The PDK used here is ASAP7 with modified .lib files: the timing, capacitance and power values were changed, while the .lef, .gds and wire RC files are unchanged. All results below are for the modified .lib, and differ from what the original PDK gives.

**src/rtl/uart_rx_byte.sv**
```systemverilog
// UART receiver: 8N1, LSB first, mid-bit sampling.
// Received bytes land in a one-entry holding register drained by rd.
module uart_rx_byte #(
   parameter int CLKS_PER_BIT = 868
) (
   input  logic       clk,
   input  logic       rst,
   input  logic       rx,
   input  logic       rd,
   output logic [7:0] data,
   output logic       valid,
   output logic       frame_err,
   output logic       overrun,
   output logic       busy
);

   localparam int HALF = CLKS_PER_BIT / 2;
   localparam int CW   = $clog2(CLKS_PER_BIT);

   localparam logic [CW-1:0] HALF_M1 = CW'(HALF - 1);
   localparam logic [CW-1:0] BIT_M1  = CW'(CLKS_PER_BIT - 1);

   typedef enum logic [1:0] {
      IDLE,
      START,
      DATA,
      STOP
   } state_t;

   state_t        state;
   logic          rx_m;
   logic          rx_s;
   logic [CW-1:0] cnt;
   logic [2:0]    bit_idx;
   logic [7:0]    shreg;

   always_ff @(posedge clk or posedge rst) begin
      if (rst) begin
         rx_m <= 1'b1;
         rx_s <= 1'b1;
      end else begin
         rx_m <= rx;
         rx_s <= rx_m;
      end
   end

   always_ff @(posedge clk or posedge rst) begin
      if (rst) begin
         state     <= IDLE;
         cnt       <= '0;
         bit_idx   <= 3'd0;
         shreg     <= 8'h00;
         data      <= 8'h00;
         valid     <= 1'b0;
         frame_err <= 1'b0;
         overrun   <= 1'b0;
         busy      <= 1'b0;
      end else begin
         frame_err <= 1'b0;
         if (rd && valid) begin
            valid   <= 1'b0;
            overrun <= 1'b0;
         end
         unique case (state)
            IDLE: begin
               if (!rx_s) begin
                  state <= START;
                  cnt   <= '0;
                  busy  <= 1'b1;
               end
            end
            START: begin
               if (cnt == HALF_M1) begin
                  cnt <= '0;
                  if (!rx_s) begin
                     state   <= DATA;
                     bit_idx <= 3'd0;
                  end else begin
                     state <= IDLE;
                     busy  <= 1'b0;
                  end
               end else begin
                  cnt <= cnt + 1'b1;
               end
            end
            DATA: begin
               if (cnt == BIT_M1) begin
                  cnt            <= '0;
                  shreg[bit_idx] <= rx_s;
                  if (bit_idx == 3'd7) begin
                     state <= STOP;
                  end else begin
                     bit_idx <= bit_idx + 3'd1;
                  end
               end else begin
                  cnt <= cnt + 1'b1;
               end
            end
            STOP: begin
               if (cnt == BIT_M1) begin
                  // Back to IDLE at mid-stop so a following start edge is caught
                  state <= IDLE;
                  cnt   <= '0;
                  busy  <= 1'b0;
                  if (rx_s) begin
                     data    <= shreg;
                     valid   <= 1'b1;
                     overrun <= (overrun || valid) && !rd;
                  end else begin
                     frame_err <= 1'b1;
                  end
               end else begin
                  cnt <= cnt + 1'b1;
               end
            end
            default: begin
               state <= IDLE;
               busy  <= 1'b0;
            end
         endcase
      end
   end

endmodule
```
**config.mk**
```make
export PLATFORM = asap7
export DESIGN_NAME = uart_rx_byte
export DESIGN_NICKNAME = d
export VERILOG_FILES = /design/src/rtl/uart_rx_byte.sv
export SDC_FILE = /design/constraint.sdc
export NUM_CORES = 1
export LEC_CHECK = 0
export ABC_AREA = 0
export CAP_MARGIN = 40
export CORE_MARGIN = 1
export CORE_UTILIZATION = 35
export CORNER = TC
export DETAILED_ROUTE_END_ITERATION = 8
export DONT_BUFFER_PORTS = 1
export SYNTH_ARGS = -nofsm -noshare
export SYNTH_HDL_FRONTEND = slang
export SYNTH_SLANG_ARGS = --single-unit
export TC_NLDM_LIB_FILES = /design/modified/asap7sc7p5t_AO_RVT_TT_nldm_211120.lib /design/modified/asap7sc7p5t_INVBUF_RVT_TT_nldm_220122.lib /design/modified/asap7sc7p5t_OA_RVT_TT_nldm_211120.lib /design/modified/asap7sc7p5t_SIMPLE_RVT_TT_nldm_211120.lib /design/modified/asap7sc7p5t_SEQ_RVT_TT_nldm_220123.lib
```
**constraint.sdc**
```tcl
# times in ps, capacitances in fF
create_clock -name clk -period 390 [get_ports clk]
set_clock_uncertainty 20 [all_clocks]
set_input_delay 19.5 -clock clk [delete_from_list [all_inputs] [get_ports clk]]
set_output_delay 19.5 -clock clk [all_outputs]
set_load 5 [all_outputs]
```
**asap7_excerpts/config.mk**
```make
# Some lines of asap7/config.mk
# A value set with ?= is a default, which the design's own settings replace.
export DONT_USE_CELLS          = *x1p*_ASAP7* *xp*_ASAP7*
export DONT_USE_CELLS          += SDF* ICG*
export IO_PLACER_H             ?= M4
export IO_PLACER_V             ?= M5
export PLACE_DENSITY ?= 0.60
export MIN_ROUTING_LAYER       ?= M2
export MIN_CLK_ROUTING_LAYER   ?= M4
export MAX_ROUTING_LAYER       ?= M7
```
**asap7_excerpts/tech.lef**
```lef
# Some lines of asap7/lef/asap7_tech_1x_201209.lef
LAYER M2
  TYPE ROUTING ;
  DIRECTION HORIZONTAL ;
  WIDTH 0.018 ;
  PITCH 0.045 0.036 ;
END M2
LAYER M3
  TYPE ROUTING ;
  DIRECTION VERTICAL ;
  PITCH 0.036 ;
  WIDTH 0.018 ;
END M3
LAYER M4
  TYPE ROUTING ;
  DIRECTION HORIZONTAL ;
  PITCH 0.048 ;
  WIDTH 0.024 ;
END M4
LAYER M5
  TYPE ROUTING ;
  DIRECTION VERTICAL ;
  PITCH 0.048 ;
  WIDTH 0.024 ;
END M5
LAYER M6
  TYPE ROUTING ;
  DIRECTION HORIZONTAL ;
  PITCH 0.064 ;
  WIDTH 0.032 ;
END M6
LAYER M7
  TYPE ROUTING ;
  DIRECTION VERTICAL ;
  PITCH 0.064 ;
  WIDTH 0.032 ;
  TYPE ROUTING ;
  DIRECTION VERTICAL ;
END M7
# Some lines of asap7/lef/asap7sc7p5t_28_R_1x_220121a.lef
SITE asap7sc7p5t
  CLASS CORE ;
  SIZE 0.054 BY 0.270 ;
END asap7sc7p5t
```
**asap7_excerpts/setRC.tcl**
```tcl
# Some lines of asap7/setRC.tcl
# kohm/um and fF/um, for estimates until the routed wires are extracted.
set_layer_rc -layer M2 -resistance 4.62311E-02 -capacitance 1.84542E-01
set_layer_rc -layer M3 -resistance 3.63251E-02 -capacitance 1.53955E-01
set_layer_rc -layer M4 -resistance 2.03083E-02 -capacitance 1.89434E-01
set_layer_rc -layer M5 -resistance 1.93005E-02 -capacitance 1.71593E-01
set_layer_rc -layer M6 -resistance 1.18619E-02 -capacitance 1.76146E-01
set_layer_rc -layer M7 -resistance 1.25311E-02 -capacitance 1.47030E-01
set_wire_rc -signal -resistance 3.23151E-02 -capacitance 1.73323E-01
set_wire_rc -clock -resistance 5.13971E-02 -capacitance 1.44549E-01
```
**asap7_excerpts/modified/cells.lib**
```liberty
/* modified .lib (not the original values) */
/* Excerpt of the modified library that the flow read. It holds, for a selection of cell families,
   the type with the most instances after synthesis of run 1. It also covers part of the worst setup
   path after layout of run 1. Some of that path's arcs have their delay table, with only the index
   points near the path's slews and loads. Of an arc's conditions, only those that set its delay on
   the path are kept. Further tables are examples, with their first few index points only. Units and
   nominal conditions, the same in each file, are given once. Other cells, attributes and tables are
   omitted. */
/* /design/modified/asap7sc7p5t_AO_RVT_TT_nldm_211120.lib (modified) */
library (asap7sc7p5t_AO_RVT_TT_nldm_211120) {
  delay_model : table_lookup;
  capacitive_load_unit (1,ff);
  leakage_power_unit : "1pW";
  time_unit : "1ps";
  voltage_unit : "1V";
  nom_voltage : 0.7;
  lu_table_template (delay_template_7x7_x1) {
    variable_1 : input_net_transition;
    variable_2 : total_output_net_capacitance;
  }
  cell (AO21x1_ASAP7_75t_R) {
    area : 0.08748;
    leakage_power () {
      value : 207.479;
    }
    pin (Y) {
      direction : output;
      function : "(A1 * A2) + (B)";
      timing () {
        related_pin : "A1";
        timing_sense : positive_unate;
        timing_type : combinational;
        cell_rise (delay_template_7x7_x1) {
          index_1 ("5, 10");
          index_2 ("0.72, 1.44, 2.88");
          values ( \
            "21.0356, 25.1644, 32.6668", \
            "22.4334, 26.5601, 34.0556" \
          );
        }
      }
    }
    pin (A1) {
      direction : input;
      capacitance : 0.489302;
      rise_capacitance : 0.489302;
      fall_capacitance : 0.481782;
    }
    pin (A2) {
      direction : input;
      capacitance : 0.501618;
      rise_capacitance : 0.501618;
      fall_capacitance : 0.501257;
    }
    pin (B) {
      direction : input;
      capacitance : 0.502249;
      rise_capacitance : 0.496769;
      fall_capacitance : 0.502249;
    }
  }
}
/* /design/modified/asap7sc7p5t_INVBUF_RVT_TT_nldm_220122.lib (modified) */
library (asap7sc7p5t_INVBUF_RVT_TT_nldm_211120) {
  lu_table_template (delay_template_7x7_x1) {
    variable_1 : input_net_transition;
    variable_2 : total_output_net_capacitance;
  }
  cell (BUFx2_ASAP7_75t_R) {
    area : 0.0729;
    leakage_power () {
      value : 169.168;
    }
    pin (Y) {
      direction : output;
      function : "A";
      timing () {
        related_pin : "A";
        timing_sense : positive_unate;
        timing_type : combinational;
        cell_rise (delay_template_7x7_x1) {
          index_1 ("5, 10, 20");
          index_2 ("1.44, 2.88, 5.76");
          values ( \
            "15.2538, 18.2403, 23.6219", \
            "16.855, 19.7787, 25.259", \
            "19.7649, 22.7083, 28.0662" \
          );
        }
      }
    }
    pin (A) {
      direction : input;
      capacitance : 0.619764;
      rise_capacitance : 0.619764;
      fall_capacitance : 0.619707;
    }
  }
  cell (INVx1_ASAP7_75t_R) {
    area : 0.04374;
    leakage_power () {
      value : 92.0858;
    }
    pin (Y) {
      direction : output;
      function : "!A";
      timing () {
        related_pin : "A";
        timing_sense : negative_unate;
        timing_type : combinational;
        cell_rise (delay_template_7x7_x1) {
          index_1 ("5, 10, 20");
          index_2 ("0.72, 1.44");
          values ( \
            "4.69686, 6.69205", \
            "5.91556, 7.89881", \
            "7.88338, 10.3826" \
          );
        }
      }
    }
    pin (A) {
      direction : input;
      capacitance : 0.60133;
      rise_capacitance : 0.60133;
      fall_capacitance : 0.601058;
    }
  }
}
/* /design/modified/asap7sc7p5t_OA_RVT_TT_nldm_211120.lib (modified) */
library (asap7sc7p5t_OA_RVT_TT_nldm_211120) {
  lu_table_template (delay_template_7x7_x1) {
    variable_1 : input_net_transition;
    variable_2 : total_output_net_capacitance;
  }
  power_lut_template (power_template_7x7_x1) {
    variable_1 : input_transition_time;
    variable_2 : total_output_net_capacitance;
  }
  cell (OA211x2_ASAP7_75t_R) {
    area : 0.11664;
    pin (Y) {
      direction : output;
      function : "(A1 * B * C) + (A2 * B * C)";
      timing () {
        related_pin : "C";
        timing_sense : positive_unate;
        timing_type : combinational;
        when : "(A1 * A2 * B)";
        cell_fall (delay_template_7x7_x1) {
          index_1 ("20, 40");
          index_2 ("1.44, 2.88");
          values ( \
            "52.63, 57.7226", \
            "62.2175, 67.3026" \
          );
        }
      }
    }
    pin (A1) {
      direction : input;
      capacitance : 0.507616;
      rise_capacitance : 0.502448;
      fall_capacitance : 0.507616;
    }
    pin (A2) {
      direction : input;
      capacitance : 0.537584;
      rise_capacitance : 0.537317;
      fall_capacitance : 0.537584;
    }
    pin (B) {
      direction : input;
      capacitance : 0.409564;
      rise_capacitance : 0.409564;
      fall_capacitance : 0.403051;
    }
    pin (C) {
      direction : input;
      capacitance : 0.420632;
      rise_capacitance : 0.420632;
      fall_capacitance : 0.41169;
    }
  }
  cell (OA21x2_ASAP7_75t_R) {
    area : 0.10206;
    leakage_power () {
      value : 385.874;
    }
    pin (Y) {
      direction : output;
      function : "(A1 * B) + (A2 * B)";
      timing () {
        related_pin : "A2";
        timing_sense : positive_unate;
        timing_type : combinational;
        cell_fall (delay_template_7x7_x1) {
          index_1 ("10, 20, 40");
          index_2 ("5.76, 11.52, 23.04");
          values ( \
            "42.879, 55.5187, 79.3091", \
            "46.8339, 59.4529, 83.2769", \
            "54.4125, 66.9579, 90.8034" \
          );
        }
      }
      internal_power () {
        related_pin : "B";
        when : "(!A1 * A2)";
        rise_power (power_template_7x7_x1) {
          index_1 ("5, 10, 20");
          index_2 ("1.44, 2.88");
          values ( \
            "0.16305, 0.17093", \
            "0.159574, 0.167216", \
            "0.155646, 0.159184" \
          );
        }
      }
    }
    pin (A1) {
      direction : input;
      capacitance : 0.576871;
      rise_capacitance : 0.569031;
      fall_capacitance : 0.576871;
    }
    pin (A2) {
      direction : input;
      capacitance : 0.608287;
      rise_capacitance : 0.607281;
      fall_capacitance : 0.608287;
    }
    pin (B) {
      direction : input;
      capacitance : 0.59556;
      rise_capacitance : 0.59556;
      fall_capacitance : 0.587715;
    }
  }
  cell (OA31x2_ASAP7_75t_R) {
    area : 0.2187;
    pin (Y) {
      direction : output;
      function : "(A1 * B1) + (A2 * B1) + (A3 * B1)";
      timing () {
        related_pin : "A3";
        timing_sense : positive_unate;
        timing_type : combinational;
        cell_fall (delay_template_7x7_x1) {
          index_1 ("10, 20, 40, 80");
          index_2 ("1.44, 2.88");
          values ( \
            "31.1567, 35.5919", \
            "34.7134, 39.1277", \
            "41.1412, 45.6853", \
            "49.7701, 54.3399" \
          );
        }
      }
    }
    pin (A1) {
      direction : input;
      capacitance : 0.917026;
      rise_capacitance : 0.900186;
      fall_capacitance : 0.917026;
    }
    pin (A2) {
      direction : input;
      capacitance : 0.92177;
      rise_capacitance : 0.906616;
      fall_capacitance : 0.92177;
    }
    pin (A3) {
      direction : input;
      capacitance : 1.10619;
      rise_capacitance : 1.10619;
      fall_capacitance : 1.10466;
    }
    pin (B1) {
      direction : input;
      capacitance : 0.521872;
      rise_capacitance : 0.521872;
      fall_capacitance : 0.513811;
    }
  }
}
/* /design/modified/asap7sc7p5t_SIMPLE_RVT_TT_nldm_211120.lib (modified) */
library (asap7sc7p5t_SIMPLE_RVT_TT_nldm_211120) {
  lu_table_template (delay_template_7x7_x1) {
    variable_1 : input_net_transition;
    variable_2 : total_output_net_capacitance;
  }
  power_lut_template (power_template_7x7_x1) {
    variable_1 : input_transition_time;
    variable_2 : total_output_net_capacitance;
  }
  cell (AND2x2_ASAP7_75t_R) {
    area : 0.08748;
    leakage_power () {
      value : 202.211;
    }
    pin (Y) {
      direction : output;
      function : "(A * B)";
      timing () {
        related_pin : "A";
        timing_sense : positive_unate;
        timing_type : combinational;
        cell_rise (delay_template_7x7_x1) {
          index_1 ("5, 10, 20");
          index_2 ("1.44, 2.88");
          values ( \
            "15.1086, 17.8946", \
            "16.0504, 18.828", \
            "17.8454, 20.6182" \
          );
        }
      }
    }
    pin (A) {
      direction : input;
      capacitance : 0.401161;
      rise_capacitance : 0.401161;
      fall_capacitance : 0.390185;
    }
    pin (B) {
      direction : input;
      capacitance : 0.436847;
      rise_capacitance : 0.436601;
      fall_capacitance : 0.436847;
    }
  }
  cell (NAND2x1_ASAP7_75t_R) {
    area : 0.08748;
    leakage_power () {
      value : 139.59;
    }
    pin (Y) {
      direction : output;
      function : "(!A) + (!B)";
      timing () {
        related_pin : "A";
        timing_sense : negative_unate;
        timing_type : combinational;
        cell_rise (delay_template_7x7_x1) {
          index_1 ("5, 10, 20");
          index_2 ("0.72, 1.44");
          values ( \
            "9.54693, 12.274", \
            "11.1251, 13.9417", \
            "14.4906, 17.2541" \
          );
        }
      }
      internal_power () {
        related_pin : "B";
        rise_power (power_template_7x7_x1) {
          index_1 ("5, 10");
          index_2 ("0.72, 1.44, 2.88");
          values ( \
            "0.29472, 0.306444, 0.31594", \
            "0.283126, 0.292311, 0.302936" \
          );
        }
      }
    }
    pin (A) {
      direction : input;
      capacitance : 0.881263;
      rise_capacitance : 0.881263;
      fall_capacitance : 0.849034;
    }
    pin (B) {
      direction : input;
      capacitance : 0.881395;
      rise_capacitance : 0.88007;
      fall_capacitance : 0.881395;
    }
  }
  cell (NOR2x1_ASAP7_75t_R) {
    area : 0.08748;
    leakage_power () {
      value : 140.327;
    }
    pin (Y) {
      direction : output;
      function : "(!A * !B)";
      timing () {
        related_pin : "A";
        timing_sense : negative_unate;
        timing_type : combinational;
        cell_rise (delay_template_7x7_x1) {
          index_1 ("5, 10");
          index_2 ("0.72, 1.44, 2.88");
          values ( \
            "7.02708, 9.15136, 13.3362", \
            "8.16553, 10.3066, 14.5132" \
          );
        }
      }
    }
    pin (A) {
      direction : input;
      capacitance : 0.86117;
      rise_capacitance : 0.828819;
      fall_capacitance : 0.86117;
    }
    pin (B) {
      direction : input;
      capacitance : 0.874775;
      rise_capacitance : 0.874775;
      fall_capacitance : 0.872651;
    }
  }
  cell (OR2x2_ASAP7_75t_R) {
    area : 0.08748;
    pin (Y) {
      direction : output;
      function : "(A) + (B)";
      timing () {
        related_pin : "A";
        timing_sense : positive_unate;
        timing_type : combinational;
        cell_fall (delay_template_7x7_x1) {
          index_1 ("20, 40, 80");
          index_2 ("2.88, 5.76");
          values ( \
            "30.695, 36.3814", \
            "35.3714, 41.1203", \
            "42.3863, 48.3044" \
          );
        }
      }
    }
    pin (A) {
      direction : input;
      capacitance : 0.602993;
      rise_capacitance : 0.589595;
      fall_capacitance : 0.602993;
    }
    pin (B) {
      direction : input;
      capacitance : 0.619709;
      rise_capacitance : 0.619709;
      fall_capacitance : 0.618275;
    }
  }
  cell (OR5x1_ASAP7_75t_R) {
    area : 0.11664;
    leakage_power () {
      value : 88.3454;
    }
    pin (Y) {
      direction : output;
      function : "(A) + (B) + (C) + (D) + (E)";
      timing () {
        related_pin : "E";
        timing_sense : positive_unate;
        timing_type : combinational;
        cell_fall (delay_template_7x7_x1) {
          index_1 ("20, 40, 80");
          index_2 ("0.72, 1.44");
          values ( \
            "48.4148, 52.9409", \
            "51.6454, 56.1852", \
            "56.4926, 61.1164" \
          );
        }
      }
    }
    pin (A) {
      direction : input;
      capacitance : 0.614827;
      rise_capacitance : 0.614827;
      fall_capacitance : 0.613203;
    }
    pin (B) {
      direction : input;
      capacitance : 0.558904;
      rise_capacitance : 0.545206;
      fall_capacitance : 0.558904;
    }
    pin (C) {
      direction : input;
      capacitance : 0.556927;
      rise_capacitance : 0.542836;
      fall_capacitance : 0.556927;
    }
    pin (D) {
      direction : input;
      capacitance : 0.557677;
      rise_capacitance : 0.543879;
      fall_capacitance : 0.557677;
    }
    pin (E) {
      direction : input;
      capacitance : 0.602073;
      rise_capacitance : 0.587276;
      fall_capacitance : 0.602073;
    }
  }
  cell (TIEHIx1_ASAP7_75t_R) {
    area : 0.04374;
    leakage_power () {
      value : 1.82381;
    }
    pin (H) {
      direction : output;
      function : "1";
    }
  }
  cell (XNOR2x2_ASAP7_75t_R) {
    area : 0.16038;
    leakage_power () {
      value : 342.979;
    }
    pin (Y) {
      direction : output;
      function : "(A * B) + (!A * !B)";
      timing () {
        related_pin : "A";
        timing_sense : positive_unate;
        timing_type : combinational;
        when : "B";
        cell_rise (delay_template_7x7_x1) {
          index_1 ("5, 10, 20");
          index_2 ("1.44, 2.88");
          values ( \
            "16.3112, 19.0639", \
            "17.1712, 19.9236", \
            "18.8458, 21.589" \
          );
        }
      }
    }
    pin (A) {
      direction : input;
      capacitance : 0.807304;
      rise_capacitance : 0.803766;
      fall_capacitance : 0.807304;
    }
    pin (B) {
      direction : input;
      capacitance : 0.780489;
      rise_capacitance : 0.780489;
      fall_capacitance : 0.693689;
    }
  }
}
/* /design/modified/asap7sc7p5t_SEQ_RVT_TT_nldm_220123.lib (modified) */
library (asap7sc7p5t_SEQ_RVT_TT_nldm_220123) {
  lu_table_template (delay_template_7x7) {
    variable_1 : input_net_transition;
    variable_2 : total_output_net_capacitance;
  }
  power_lut_template (passive_power_template_7x1) {
    variable_1 : input_transition_time;
  }
  cell (DFFASRHQNx1_ASAP7_75t_R) {
    area : 0.37908;
    leakage_power () {
      value : 481.887;
    }
    pin (QN) {
      direction : output;
      function : "IQN";
      timing () {
        related_pin : "CLK";
        timing_sense : non_unate;
        timing_type : rising_edge;
        cell_fall (delay_template_7x7) {
          index_1 ("20, 40, 80");
          index_2 ("2.88, 5.76");
          values ( \
            "88.2136, 104.6", \
            "95.1282, 111.519", \
            "105.158, 121.553" \
          );
        }
      }
    }
    pin (CLK) {
      direction : input;
      capacitance : 0.472157;
      rise_capacitance : 0.472157;
      fall_capacitance : 0.470318;
      internal_power () {
        when : "(!D * !RESETN * !SETN * !QN)";
        rise_power (passive_power_template_7x1) {
          index_1 ("5, 10, 20");
          values ( \
            "0.277695, 0.274672, 0.269597" \
          );
        }
      }
    }
    pin (D) {
      direction : input;
      capacitance : 0.572913;
      rise_capacitance : 0.572913;
      fall_capacitance : 0.56993;
    }
    pin (RESETN) {
      direction : input;
      capacitance : 0.754586;
      rise_capacitance : 0.754586;
      fall_capacitance : 0.75207;
    }
    pin (SETN) {
      direction : input;
      capacitance : 1.10104;
      rise_capacitance : 1.09878;
      fall_capacitance : 1.10104;
    }
    ff (IQN,IQNN) {
      clear : "!SETN";
      clocked_on : "CLK";
      next_state : "!D";
      preset : "!RESETN";
    }
  }
}
```
The following results are with the modified .lib, not the original.
Yosys cells after proc, flatten, opt, wreduce, memory -nomap -nowiden
Cells that the tools add are included.
Word-level totals
  flip-flop bits (word level): 37
  input bits: 4
  output and inout bits: 12
  logic and storage cells: 78
Operators by class
  $add $sub $neg: 2
  eq/ne operators: 14
  order comparisons: 2
  reductions and logical operators: 14
  muxes and demuxes: 35
Operators with widths (count)
  $mux W10: 3
  $pmux W10 S3: 1
  $mux W1: 16
  $ne A2 B2 Y1 const B: 8
  $reduce_and A5 Y1: 3
  $mux W2: 6
  $mux W3: 4
  $add A10 B1 Y10 const B: 1
  $eq A10 B10 Y1 const B: 1
  $eq A10 B9 Y1 const B: 1
  $bwmux W8: 1
  $pmux W2 S4: 1
  $pmux W3 S2: 1
  $eq A2 B2 Y1 const B: 2
  $lt A3 B4 Y1 const B: 1
  $add A3 B1 Y3 const B: 1
  $demux W1 S3: 1
  $eq A3 B3 Y1 const B: 1
  $ge A3 B1 Y1 const B: 1
  $logic_and A1 B1 Y1: 3
  $pmux W1 S3: 1
  $reduce_and A3 Y1: 1
  $reduce_bool A3 Y1: 1
  $eq A2 B1 Y1 const B: 1
  6 further kinds: 6

Longest topological paths before layout
Gate-level depths: netlist of run 1.
  depth in word-level cells: 5
  gate-level depth with buffers: 8
  depth with buffers taken out: 5

Worst setup path after synthesis of run 1
Ideal clock, no wire load.
  path kind: register to register
  start: register cnt[6]
  end: register state[0]
  stages on the path, launching flop included: 7
  required time: 336.5 ps
  buffers on the path: 1
  clock period less this slack: 339.6 ps
  data arrival time: 286.0 ps
  setup time: 33.5 ps
  slack: 50.4 ps
  cell sequence: DFFASRHQNx1 -> OR2x2 -> OR5x1 -> OR3x1 -> OA21x2 -> BUFx3 -> AOI211x1
On the way
  cells in the longest elaborated chain, start to end: 3
  elaborated cells on any way between the ends: 6
  those cells by class: eq/ne (5); reduce/logical (1)
RTL lines
  from (decl): line 33  | logic [CW-1:0] cnt;
  from (signal assigned): line 83  | cnt <= cnt + 1'b1;
  from (signal assigned): line 96  | cnt <= cnt + 1'b1;
  from (signal assigned): line 113  | cnt <= cnt + 1'b1;
  $eq A10 B10 Y1 / $eq A10 B9 Y1 (equally long branches): line 87, 100, 73
  $ne A2 B2 Y1 (no source line)
  $reduce_and A5 Y1 (no source line) *
  to (signal assigned): line 91  | state <= STOP;
  to (signal assigned): line 102  | state <= IDLE;
  to (signal assigned): line 117  | state <= IDLE;
  to (decl): line 30  | state_t state;
Mark *: on every way between the ends. The rest lies on a longest branch, timed or not.
A chain may end at the register's enable or synchronous reset.

Worst setup path after layout of run 1
  start: register cnt[4]
  end: register cnt[5]
On the way
  cells in the longest elaborated chain, start to end: 3
  elaborated cells on any way between the ends: 6
  those cells by class: add/sub (1); eq/ne (2); mux (3)
RTL lines
  $add A10 B1 Y10 (tied with other cells): line 83, 96, 113
  $mux W10, on equally long branches: line 73, 87, 100
  $pmux W10 S3 *: line 64  | unique case (state)
Marked as above.

Use of the excerpt's cells after synthesis of run 1
Cells by type
  DFFASRHQNx1: count 37, area 14.026 um^2
  INVx1: count 32, area 1.400 um^2
  NAND2x1: count 21, area 1.837 um^2
  OA21x2: count 15, area 1.531 um^2
  AND2x2: count 11, area 0.962 um^2
  OR5x1: count 8, area 0.933 um^2
  BUFx2: count 7, area 0.510 um^2
  XNOR2x2: count 6, area 0.962 um^2
  NOR2x1: count 6, area 0.525 um^2
  OR2x2: count 6, area 0.525 um^2
  AO21x1: count 5, area 0.437 um^2
  OA211x2: count 4, area 0.467 um^2
  OA31x2: count 1, area 0.219 um^2
  TIEHIx1: count 1, area 0.044 um^2
  other types (12): count 38, area 4.199 um^2
  all cells: count 198, area 28.577 um^2

Worst setup path after layout of run 1, arc by arc
Loads are pin plus wire capacitance. Wire resistance can move a delay away from a plain table lookup.
Launch
  path kind: register to register
  launch clock arrival: 46.8 ps
Arc by arc
  DFFASRHQNx1: arc CLK->QN, transitions rise->fall, wire delay to the input 0.0 ps, input transition 30.0 ps, load capacitance 4.03 fF, arc delay 98.0 ps
  OR2x2: arc A->Y, transitions fall->fall, wire delay to the input 0.5 ps, input transition 57.8 ps, load capacitance 3.80 fF, arc delay 40.2 ps
  OR5x1: arc E->Y, transitions fall->fall, wire delay to the input 0.3 ps, input transition 20.6 ps, load capacitance 1.31 fF, arc delay 52.1 ps
  OA31x2: arc A3->Y, transitions fall->fall, wire delay to the input 0.2 ps, input transition 20.9 ps, load capacitance 0.68 fF, arc delay 32.6 ps
  OA21x2: arc A2->Y, transitions fall->fall, wire delay to the input 0.0 ps, input transition 13.2 ps, load capacitance 6.63 fF, arc delay 45.6 ps
  OA211x2: arc C->Y, transitions fall->fall, wire delay to the input 0.5 ps, input transition 37.5 ps, load capacitance 0.78 fF, arc delay 58.7 ps
At the end point
  data arrival time: 375.6 ps
  required time: 414.4 ps
  slack: 38.7 ps

The following results are with the modified .lib, not the original.
==> results of run 1 <==
registers in the layout, indices dropped and copies added (netlist names):
name,cells
rx_s,1
overrun,1
bit_idx,3
busy,1
valid,1
data,8
cnt,10
frame_err,1
shreg,8
rx_m,1
state,2
timing repair:
item                                    in CTS  in global routing
endpoints found under the setup margin       0                  0
resized for setup                            0                  0
hold buffers                                18                  0
setup buffers                                0                  0
endpoints found under the hold margin       40                  0
how the worst max path moves through the flow:
| stage | slack [ps] | startpoint | to | cells past startpoint |
|---|---|---|---|---|
| 5_1_grt | 25 | cnt[4] | cnt[5] | 5 |
| 2_1_floorplan | 50 | cnt[6] | state[0] | 6 |
| 4_1_cts | 39 | cnt[4] | cnt[5] | 5 |
| 6_report | 39 | cnt[4] | cnt[5] | 5 |
| 3_5_place_dp | 44 | cnt[4] | cnt[5] | 5 |
| 3_3_place_gp | 47 | cnt[4] | cnt[5] | 5 |
kinds of logic (layout without fill, tap and decap cells):
family	Yosys count	count (layout)	share of synthesized area (%)
AOI/OAI and AO/OA	38	38	15.1
buffers and inverters	40	62	6.99
DFF	37	37	49.1
xor gates and xnor gates	6	6	3.37
other	1	37	0.153
and+or+nand+nor	76	76	25.3
layout make-up:
| type | count | area share (%) |
|---|---|---|
| Sequential cell | 37 | 41.5 |
| Timing Repair Buffer | 22 | 4.92 |
| Tap cell | 66 | 5.69 |
| Clock buffer | 6 | 1.60 |
| Multi-Input combinational cell | 120 | 37.0 |
| Tie cell | 37 | 4.79 |
| Clock inverter | 2 | 0.345 |
| Inverter | 32 | 4.14 |
synthesized netlist by cell type:
cell type	n
AO221x1	1
OR3x1	1
OAI21x1	5
NOR3x1	1
AOI211x1	1
XNOR2x2	6
INVx1	32
TIEHIx1	1
OA22x2	2
DFFASRHQNx1	37
NAND2x1	21
AO21x1	5
NOR2x1	6
OR4x1	5
AND2x2	11
OA211x2	4
AND4x1	4
AND3x1	8
OR2x2	6
OA31x2	1
BUFx2	7
AND5x1	5
AOI21x1	4
BUFx3	1
OA21x2	15
OR5x1	8
metrics by stage:
| step | setup slack, ps | hold WS (ps) | total power, uW | instances | util (%) |
|---|---|---|---|---|---|
| 3_3_place_gp | 46.9 | -24.3 | 76.9 | 296 | 39.9 |
| 3_5_place_dp | 43.5 | -23.9 | 76.9 | 296 | 39.9 |
| 6_report | 38.7 | 6.32 | 137 | 322 | 42.3 |
| 4_1_cts | 39.2 | 5.58 | 139 | 322 | 42.3 |
| 2_1_floorplan | 50.4 | -13.2 | 75.7 | 234 | - |
| 5_1_grt | 25.2 | 5.14 | 143 | 322 | 42.3 |
worst min-delay path, cell delays in order:
cell and delay (ps):
BUFx2 12, BUFx2 15, BUFx2 15, INVx1 4, AO221x1 31
per-layer routing:
layer | vias up | wire length [um]
M5 | 0 | 13
M7 | - | 0
M1 | 744 | -
M2 | 1084 | 190
M6 | 0 | 0
M3 | 82 | 245
M4 | 15 | 36
power groups by stage:
| stage | clock network, uW | logic (uW) | registers [uW] |
|---|---|---|---|
| after floorplan | 0 | 4.85 | 70.9 |
| after global placement | 0 | 6.26 | 70.6 |
| after detailed placement | 0 | 6.27 | 70.6 |
| after CTS | 61.7 | 8.93 | 68.2 |
| after global routing | 65.7 | 9.74 | 68.1 |
| final | 60.0 | 9.01 | 68.2 |
placed cells by master (no fill, tap or decap):
cell type / n
NAND2x1: 21
AND3x1: 8
AND5x1: 5
XNOR2x2: 6
AND2x2: 11
AOI211x1: 1
OR5x1: 8
OAI21x1: 5
NOR2x1: 6
OA31x2: 1
AOI21x1: 4
OA211x2: 4
NOR3x1: 1
INVx1: 33
AO21x1: 5
DFFASRHQNx1: 37
OA22x2: 2
OR3x1: 1
AND4x1: 4
TIEHIx1: 37
OA21x2: 15
BUFx3: 4
OR2x2: 6
OR4x1: 5
BUFx2: 23
BUFx8: 1
AO221x1: 1
INVx3: 1
==> flow_summary_export.csv, run 1 <==
group,metric,value,unit
status,status,"finished clean",
worst_setup_path,cp.arrival,376,ps
yosys,yosys_warnings,1,
global_route,grt_max_degree,37,
place,place_congestion,0.521,
worst_setup_path,crit_slowest_cell,"DFFASRHQNx1",
routing,initialDrtViolationCount,35,
sta,slew_viol_final,0,
die,rows,33,
routing,vias_per_cell,5.98,
power_and_ir_drop,internal_power,92.5,uW
routing,remaining_drc_errors,0,
worst_setup_path,rr_startpoint,"cnt[4]",
sta,setup_viol,0,
yosys,yosys.area.top_type,"DFFASRHQNx1",
sta,fin_crit_sh,90.1,%
layout,diodes,0,
routing,wirelength,485,um
worst_setup_path,crit_path_end_kind,"register",
global_route,grt.total_usage,5.13,%
worst_setup_path,path_class,"register to register",
routing,dr.pass1.iters,2,
yosys,synth-seq-area-share,49.1,%
routing,ant_nets,0,
power_and_ir_drop,cellPowerDensity,4060,nW/um^2
layout,drive_gt1_share,28.9,%
worst_setup_path,cp-start-kind,"register",
global_route,grt_pass1_vias,1760,
power_and_ir_drop,irDropWorstVdd,0.00104,V
sta,maxSlewHeadroom,63.4,%
die,die_h,11.0,um
worst_hold_path,worstHoldStart,"rd",
cts,cts_made_buffers,5,
sta,final_hold_viol_count,0,
die,initial_core_util,35.8,%
layout,fin_nets,259,
sta,rsz0062_at_grt,"no",
sta,fmax,2850,MHz
yosys,synth.distinct_cells,26,
worst_hold_path,hold_depth,5,
sta,worst_pin_slew,117,ps
worst_setup_path,slowest_delay,98,ps
place,placement.io_buffers,0,
cts,clk_pin_slew,30,ps
place,dpl-instance-area,31.8,um^2
sta,fin_crit,351,ps
worst_setup_path,path_delay_family,"compound AO/OA/AOI/OAI gates",
layout,area_growth,18.3,%
sta,setup_tns,0,ps
die,die_w,11.0,um
job,maxCapViolCount,0,
die,dieArea,122,um^2
power_and_ir_drop,p_seq_share,49.7,%
layout,fillCellCount,418,
yosys,yosys-top-cells-area,"DFFASRHQNx1 49%, NAND2x1 6.4%, OA21x2 5.4%",
yosys,synth.top_cell.area_share,49.1,%
place,hpwl,332,um
yosys,ys_ff_latch,37,
routing,wl_per_cell,1.51,um
cts,insertion_delay,48,ps
worst_setup_path,worstPathCellList,"OR2x2, OR5x1, OA31x2, OA21x2, OA211x2",
cts,cts_tree,"built",
power_and_ir_drop,p_sw,44.6,uW
yosys,synth_area,28.6,um^2
cts,clock_path_buffers,2,
power_and_ir_drop,pwr-share-comb,6.6,%
global_route,grt_pass1_wl,820,um
worst_setup_path,required,414,ps
die,core,79.9,um^2
worst_setup_path,crit_fanout,11,
cts,cts_max_level,2,
layout,finalInstanceArea,33.8,um^2
global_route,use_m3,10.4,%
worst_hold_path,hold_path.class,"input pin to register",
global_route,grt.busiest_layer,"M2",
power_and_ir_drop,cellLeakagePower,0.0410,uW
routing,vias,1925,
global_route,grt.m4_usage,1.94,%
die,ios,16,
layout,regArea,14.0,um^2
worst_setup_path,r2r-end,"cnt[5]",
global_route,grt_use_m2,11.3,%
global_route,grt.overflow.total,0,
worst_setup_path,r2r_cells,5,
cts,cts_sinks,37,
worst_setup_path,ff2ff_setup_slack,39,ps
yosys,postSynthCellCount,198,
power_and_ir_drop,switching_share,32.5,%
cts,ctsRootBufferMaster,"BUFx2",
yosys,avgSynthCellArea,0.144,um^2
worst_setup_path,crit_buf_inv,0,
worst_hold_path,whs_endpoint,"overrun",
layout,multi_input_area,12.5,um^2
power_and_ir_drop,power_frac_clock,43.7,%
Note: power is estimated with default switching activity, not from simulation.
==> run 2: changes to the inputs <==
--- a/config.mk
+++ b/config.mk
@@ -12,6 +12,7 @@
 export CORNER = TC
 export DETAILED_ROUTE_END_ITERATION = 8
 export DONT_BUFFER_PORTS = 1
+export GPL_TIMING_DRIVEN = 0
 export SYNTH_ARGS = -nofsm -noshare
 export SYNTH_HDL_FRONTEND = slang
 export SYNTH_SLANG_ARGS = --single-unit
The following results are with the modified .lib, not the original.
==> run 2 against run 1 <==
Net effect:
- core utilization increased by 0.37 points
- clock power decreased by 3.7%
- cell area increased by 0.86%
- sequential share of layout area decreased by 0.36 points
==> flow_summary_export.csv, run 2 (synthesis gave the netlist of run 1 again) <==
group,metric,value,unit
status,status,"finished clean",
layout,largest_register_ffs,10,
sta,fin_crit_sh,92.7,%
worst_setup_path,rr_startpoint,"cnt[6]",
layout,fin_nets,263,
power_and_ir_drop,p_sw,42.1,uW
global_route,grt.total_usage,5.05,%
power_and_ir_drop,cellLeakagePower,0.0419,uW
sta,worst_pin_slew,90.7,ps
die,die_h,11.0,um
global_route,grt_max_degree,18,
cts,cts_made_buffers,5,
die,initial_core_util,35.8,%
place,place_congestion,0.498,
die,rows,33,
global_route,grt_pass1_vias,1712,
cts,cts_max_level,2,
die,ios,16,
sta,rsz0062_at_grt,"no",
worst_setup_path,cp.arrival,365,ps
layout,fillCellCount,415,
die,die_w,11.0,um
worst_setup_path,worstPathCellList,"OR2x2, OR5x1, OR3x1, OA21x2, BUFx3, AOI211x1",
worst_setup_path,cp-start-kind,"register",
global_route,grt.overflow.total,0,
cts,clk_pin_slew,29,ps
power_and_ir_drop,internal_power,92.8,uW
layout,mostFrequentLayoutCells,"37 x DFFASRHQNx1, 37 x TIEHIx1, 32 x INVx1",
worst_setup_path,crit_path_end_kind,"register",
worst_hold_path,hold_path.class,"input pin to register",
sta,fin_crit,362,ps
die,dieArea,122,um^2
layout,regMostFlops,"cnt",
place,hpwl,341,um
layout,drive_gt1_share,29.8,%
routing,initialDrtViolationCount,13,
cts,ctsRootBufferMaster,"BUFx2",
worst_setup_path,path_class,"register to register",
power_and_ir_drop,power,135,uW
routing,vias_per_cell,5.85,
cts,clock_path_buffers,2,
routing,ant_nets,0,
layout,top_regs,"cnt: 10 flops, data: 8 flops, shreg: 8 flops",
layout,utilization,42.7,%
sta,fmax,2760,MHz
sta,maxSlewHeadroom,71.7,%
place,placement.io_buffers,0,
routing,remaining_drc_errors,0,
power_and_ir_drop,p_seq_share,50.8,%
worst_setup_path,worstSetupStartpoint,"cnt[6]",
worst_hold_path,worstHoldStart,"rd",
power_and_ir_drop,switching_share,31.2,%
power_and_ir_drop,power_frac_clock,42.8,%
sta,slew_viol_final,0,
power_and_ir_drop,cellPowerDensity,3960,nW/um^2
worst_setup_path,required,393,ps
job,maxCapViolCount,0,
worst_setup_path,crit_fanout,10,
place,place_ws,30.9,ps
routing,dr.pass1.iters,3,
worst_setup_path,crit_slowest_cell,"DFFASRHQNx1",
cts,ctsResizeCount,0,
cts,cts_sinks,37,
power_and_ir_drop,irDropWorstVdd,0.00153,V
routing,vias,1894,
cts,insertion_delay,46,ps
global_route,grt_pass1_wl,803,um
die,core,79.9,um^2
sta,setup_viol,0,
worst_setup_path,slowest_delay,105,ps
worst_setup_path,crit_buf_inv,1,
routing,wirelength,485,um
layout,area_growth,19.3,%
sta,setup_tns,0,ps
sta,final_hold_viol_count,0,
worst_setup_path,path_delay_family,"simple AND/OR/NAND/NOR gates",
layout,diodes,0,
cts,cts_tree,"built",
sta,setup_slack,28.3,ps
routing,wl_per_cell,1.50,um
power_and_ir_drop,pwr-share-comb,6.4,%
==> run 2: changes by cell type in the layout (fill, tap and decap cells not counted), sizes merged <==
| cell | before | now |
|---|---|---|
| BUF | 28 | 32 |
| INV | 34 | 32 |
==> run 2: layer usage <==
metal | routed length [um] | track usage (%)
M2 | 213 | 11.9
M3 | 237 | 9.86
M4 | 24 | 1.64
M5 | 9 | 1.19
M6 | 0 | 0
M7 | 0 | 0
==> run 2: worst register-to-register path: cells and delay by family, from the launching register on <==
family | cells | stage delay, ps
flip-flops | 1 | 105
buffers and inverters | 1 | 23
AND/OR/NAND/NOR | 3 | 142
AO/OA/AOI/OAI | 2 | 48
==> run 2: stage by stage <==
stage | area, um^2 | hold slack, ps | instances
after floorplan | 30.2 | -13.2 | 234
after global placement | 32.1 | -13.1 | 300
after detailed placement | 32.3 | -13.1 | 301
after CTS | 34.0 | 1.46 | 323
after global routing | 34.1 | 4.61 | 324
final | 34.1 | 7.46 | 324
==> run 2: layout make-up <==
cell class                      count  area [um^2]  area share, %
Sequential cell                    37         14.0           41.1
Multi-Input combinational cell    120         12.5           36.7
Tap cell                           66         1.92           5.65
Tie cell                           37         1.62           4.75
Timing Repair Buffer               18         1.44           4.23
Inverter                           32         1.40           4.11
Buffer                              8        0.598           1.75
Clock buffer                        6        0.569           1.67
==> run 2: power groups by stage <==
stage / registers [uW] / clock network [uW] / logic [uW]
floorplan: 70.9 / 0 / 4.85
global placement: 71.1 / 0 / 5.43
detailed placement: 71.0 / 0 / 6.07
CTS: 68.6 / 59.6 / 8.45
global route: 68.6 / 62.9 / 9.28
finish: 68.6 / 57.8 / 8.62
==> run 2: timing repair <==
| item | 4_1_cts | 5_1_grt |
|---|---|---|
| setup buffers | 0 | 0 |
| hold buffers | 16 | 1 |
| hold endpoints to repair | 23 | 1 |
==> run 2: worst paths after layout <==
kind | end | slack (ps) | depth (start not counted)
max reg2reg | state[0] | 28 | 6
max in group asynchronous | data[7] | 278 | 7
min in group asynchronous | shreg[7] | 9 | 6
min reg2reg | rx_s | 31 | 1
min | overrun | 7 | 5
max | state[0] | 28 | 6
==> run 3: changes to the inputs <==
--- a/config.mk
+++ b/config.mk
@@ -13,6 +13,8 @@
 export DETAILED_ROUTE_END_ITERATION = 8
 export DONT_BUFFER_PORTS = 1
 export GPL_TIMING_DRIVEN = 0
+export REMOVE_ABC_BUFFERS = 1
+export SETUP_SLACK_MARGIN = 2.0
 export SYNTH_ARGS = -nofsm -noshare
 export SYNTH_HDL_FRONTEND = slang
 export SYNTH_SLANG_ARGS = --single-unit
The following results are with the modified .lib, not the original.
==> run 3 against run 2 <==
Net effect:
- critical path depth shrank 1
- count of clock-buffer cells in the layout grew 1
- first-iteration DRC count grew to 2.5 times the previous value
- die area is the same
- routed wire length grew 0.21%
- non-clock buffer count shrank 9
- clock power grew 23%
- global-route usage grew 0.18 points
- combinational power is essentially flat
- worst hold slack lost 5.8 ps
- critical path type unchanged
==> flow_summary_export.csv, run 3 (synthesis gave the netlist of run 1 again) <==
group,metric,value,unit
power_and_ir_drop,power,149,uW
layout,regMostFlops,"cnt",
cts,clock_path_buffers,2,
place,place_congestion,0.502,
power_and_ir_drop,cellPowerDensity,4400,nW/um^2
layout,multi_input_area,12.5,um^2
sta,maxSlewHeadroom,63.3,%
layout,mostFrequentLayoutCells,"37 x DFFASRHQNx1, 37 x TIEHIx1, 33 x INVx1",
layout,diodes,0,
sta,fmax,2700,MHz
sta,setup_slack,20.2,ps
layout,top_regs,"cnt: 10 flops, data: 8 flops, shreg: 8 flops",
global_route,grt.overflow.total,0,
worst_setup_path,crit_path_end_kind,"register",
worst_setup_path,cp.arrival,396,ps
cts,ctsResizeCount,0,
cts,ctsRootBufferMaster,"BUFx2",
die,die_w,11.0,um
die,initial_core_util,35.8,%
sta,setup_tns,0,ps
cts,cts_sinks,37,
place,dpl-instance-area,31.7,um^2
place,hpwl,336,um
place,place_ws,23.2,ps
cts,insertion_delay,49,ps
sta,final_hold_viol_count,0,
worst_setup_path,r2r_cells,5,
sta,fin_crit,370,ps
global_route,grt_pass1_wl,827,um
routing,vias_per_cell,6.02,
die,ios,16,
layout,utilization,42.2,%
worst_setup_path,crit_fanout,11,
die,core,79.9,um^2
cts,clk_pin_slew,32,ps
routing,wirelength,486,um
job,maxCapViolCount,0,
layout,regArea,14.0,um^2
power_and_ir_drop,cellLeakagePower,0.0409,uW
routing,ant_nets,0,
sta,worst_pin_slew,118,ps
routing,vias,1909,
worst_setup_path,path_class,"register to register",
sta,slew_viol_final,0,
sta,setup_viol,0,
status,status,"finished clean",
layout,fin_nets,254,
routing,initialDrtViolationCount,33,
worst_setup_path,ff2ff_setup_slack,20,ps
sta,rsz0062_at_grt,"no",
routing,wl_per_cell,1.53,um
die,dieArea,122,um^2
layout,finalInstanceArea,33.7,um^2
layout,area_growth,18.0,%
cts,cts_max_level,2,
routing,remaining_drc_errors,0,
worst_setup_path,required,416,ps
die,die_h,11.0,um
cts,cts_made_buffers,5,
layout,drive_gt1_share,27.5,%
layout,largest_register_ffs,10,
power_and_ir_drop,irDropWorstVdd,0.00117,V
global_route,grt_pass1_vias,1777,
routing,dr.pass1.iters,2,
worst_setup_path,r2r-end,"cnt[5]",
worst_hold_path,hold_path.class,"input pin to asynchronous set/reset pin",
worst_setup_path,rr_startpoint,"cnt[6]",
place,placement.io_buffers,0,
layout,fillCellCount,404,
die,rows,33,
cts,cts_tree,"built",
global_route,grt.total_usage,5.23,%
sta,fin_crit_sh,94.8,%
worst_setup_path,cp-start-kind,"register",
global_route,grt_max_degree,24,
run 3: cell count changes in the layout (fill, tap and decap cells not counted), sizes merged:
cell,before,now
BUF,32,24
INV,32,33
run 3: final cells by class:
| cell class | instances | share of cell area (%) |
|---|---|---|
| sequential | 37 | 41.6 |
| tie | 37 | 4.80 |
| clock inverter | 1 | 0.130 |
| inverter | 32 | 4.15 |
| timing repair buffer | 17 | 4.24 |
| multi-input combinational | 120 | 37.1 |
| clock buffer | 7 | 2.29 |
| tap | 66 | 5.71 |
run 3: timing repair:
action	CTS	global route
setup buffers	0	0
hold endpoints to repair	40	0
hold buffers	16	0
run 3: where the power goes:
part | switching (uW) | total [uW] | internal, uW | leakage (uW)
clock | 38.7 | 71.3 | 32.6 | 0.00123
combinational | 6.18 | 8.65 | 2.44 | 0.0304
sequential | 0.469 | 68.6 | 68.1 | 0.00925
total | 45.4 | 149 | 103 | 0.0409
run 3: metrics by stage:
stage / hold slack [ps] / instances
floorplan: -13.2 / 226
global placement: -13.1 / 292
detailed placement: -13.1 / 293
CTS: 1.57 / 317
global route: 1.03 / 317
finish: 1.66 / 317
run 3: worst max path at each step:
stage                     slack (ps)      to    from
after global routing               8  cnt[5]  cnt[6]
after CTS                         18  cnt[5]  cnt[6]
after floorplan                   50  cnt[5]  cnt[6]
final                             20  cnt[5]  cnt[6]
after global placement            24  cnt[5]  cnt[6]
after detailed placement          23  cnt[5]  cnt[6]
run 3: worst max-delay path: stages (launching register included):
cell and delay (ps):
DFFASRHQNx1 107, OR2x2 38, OR5x1 65, OR3x1 39, OA21x2 39, OA211x2 59
run 3: metal layers:
metal	track usage (%)	vias up	wire, um
M1	-	734	-
M2	11.8	1101	205
M3	10.5	60	247
M4	1.77	14	24
M5	1.37	0	9
M6	0	0	0
M7	0	-	0
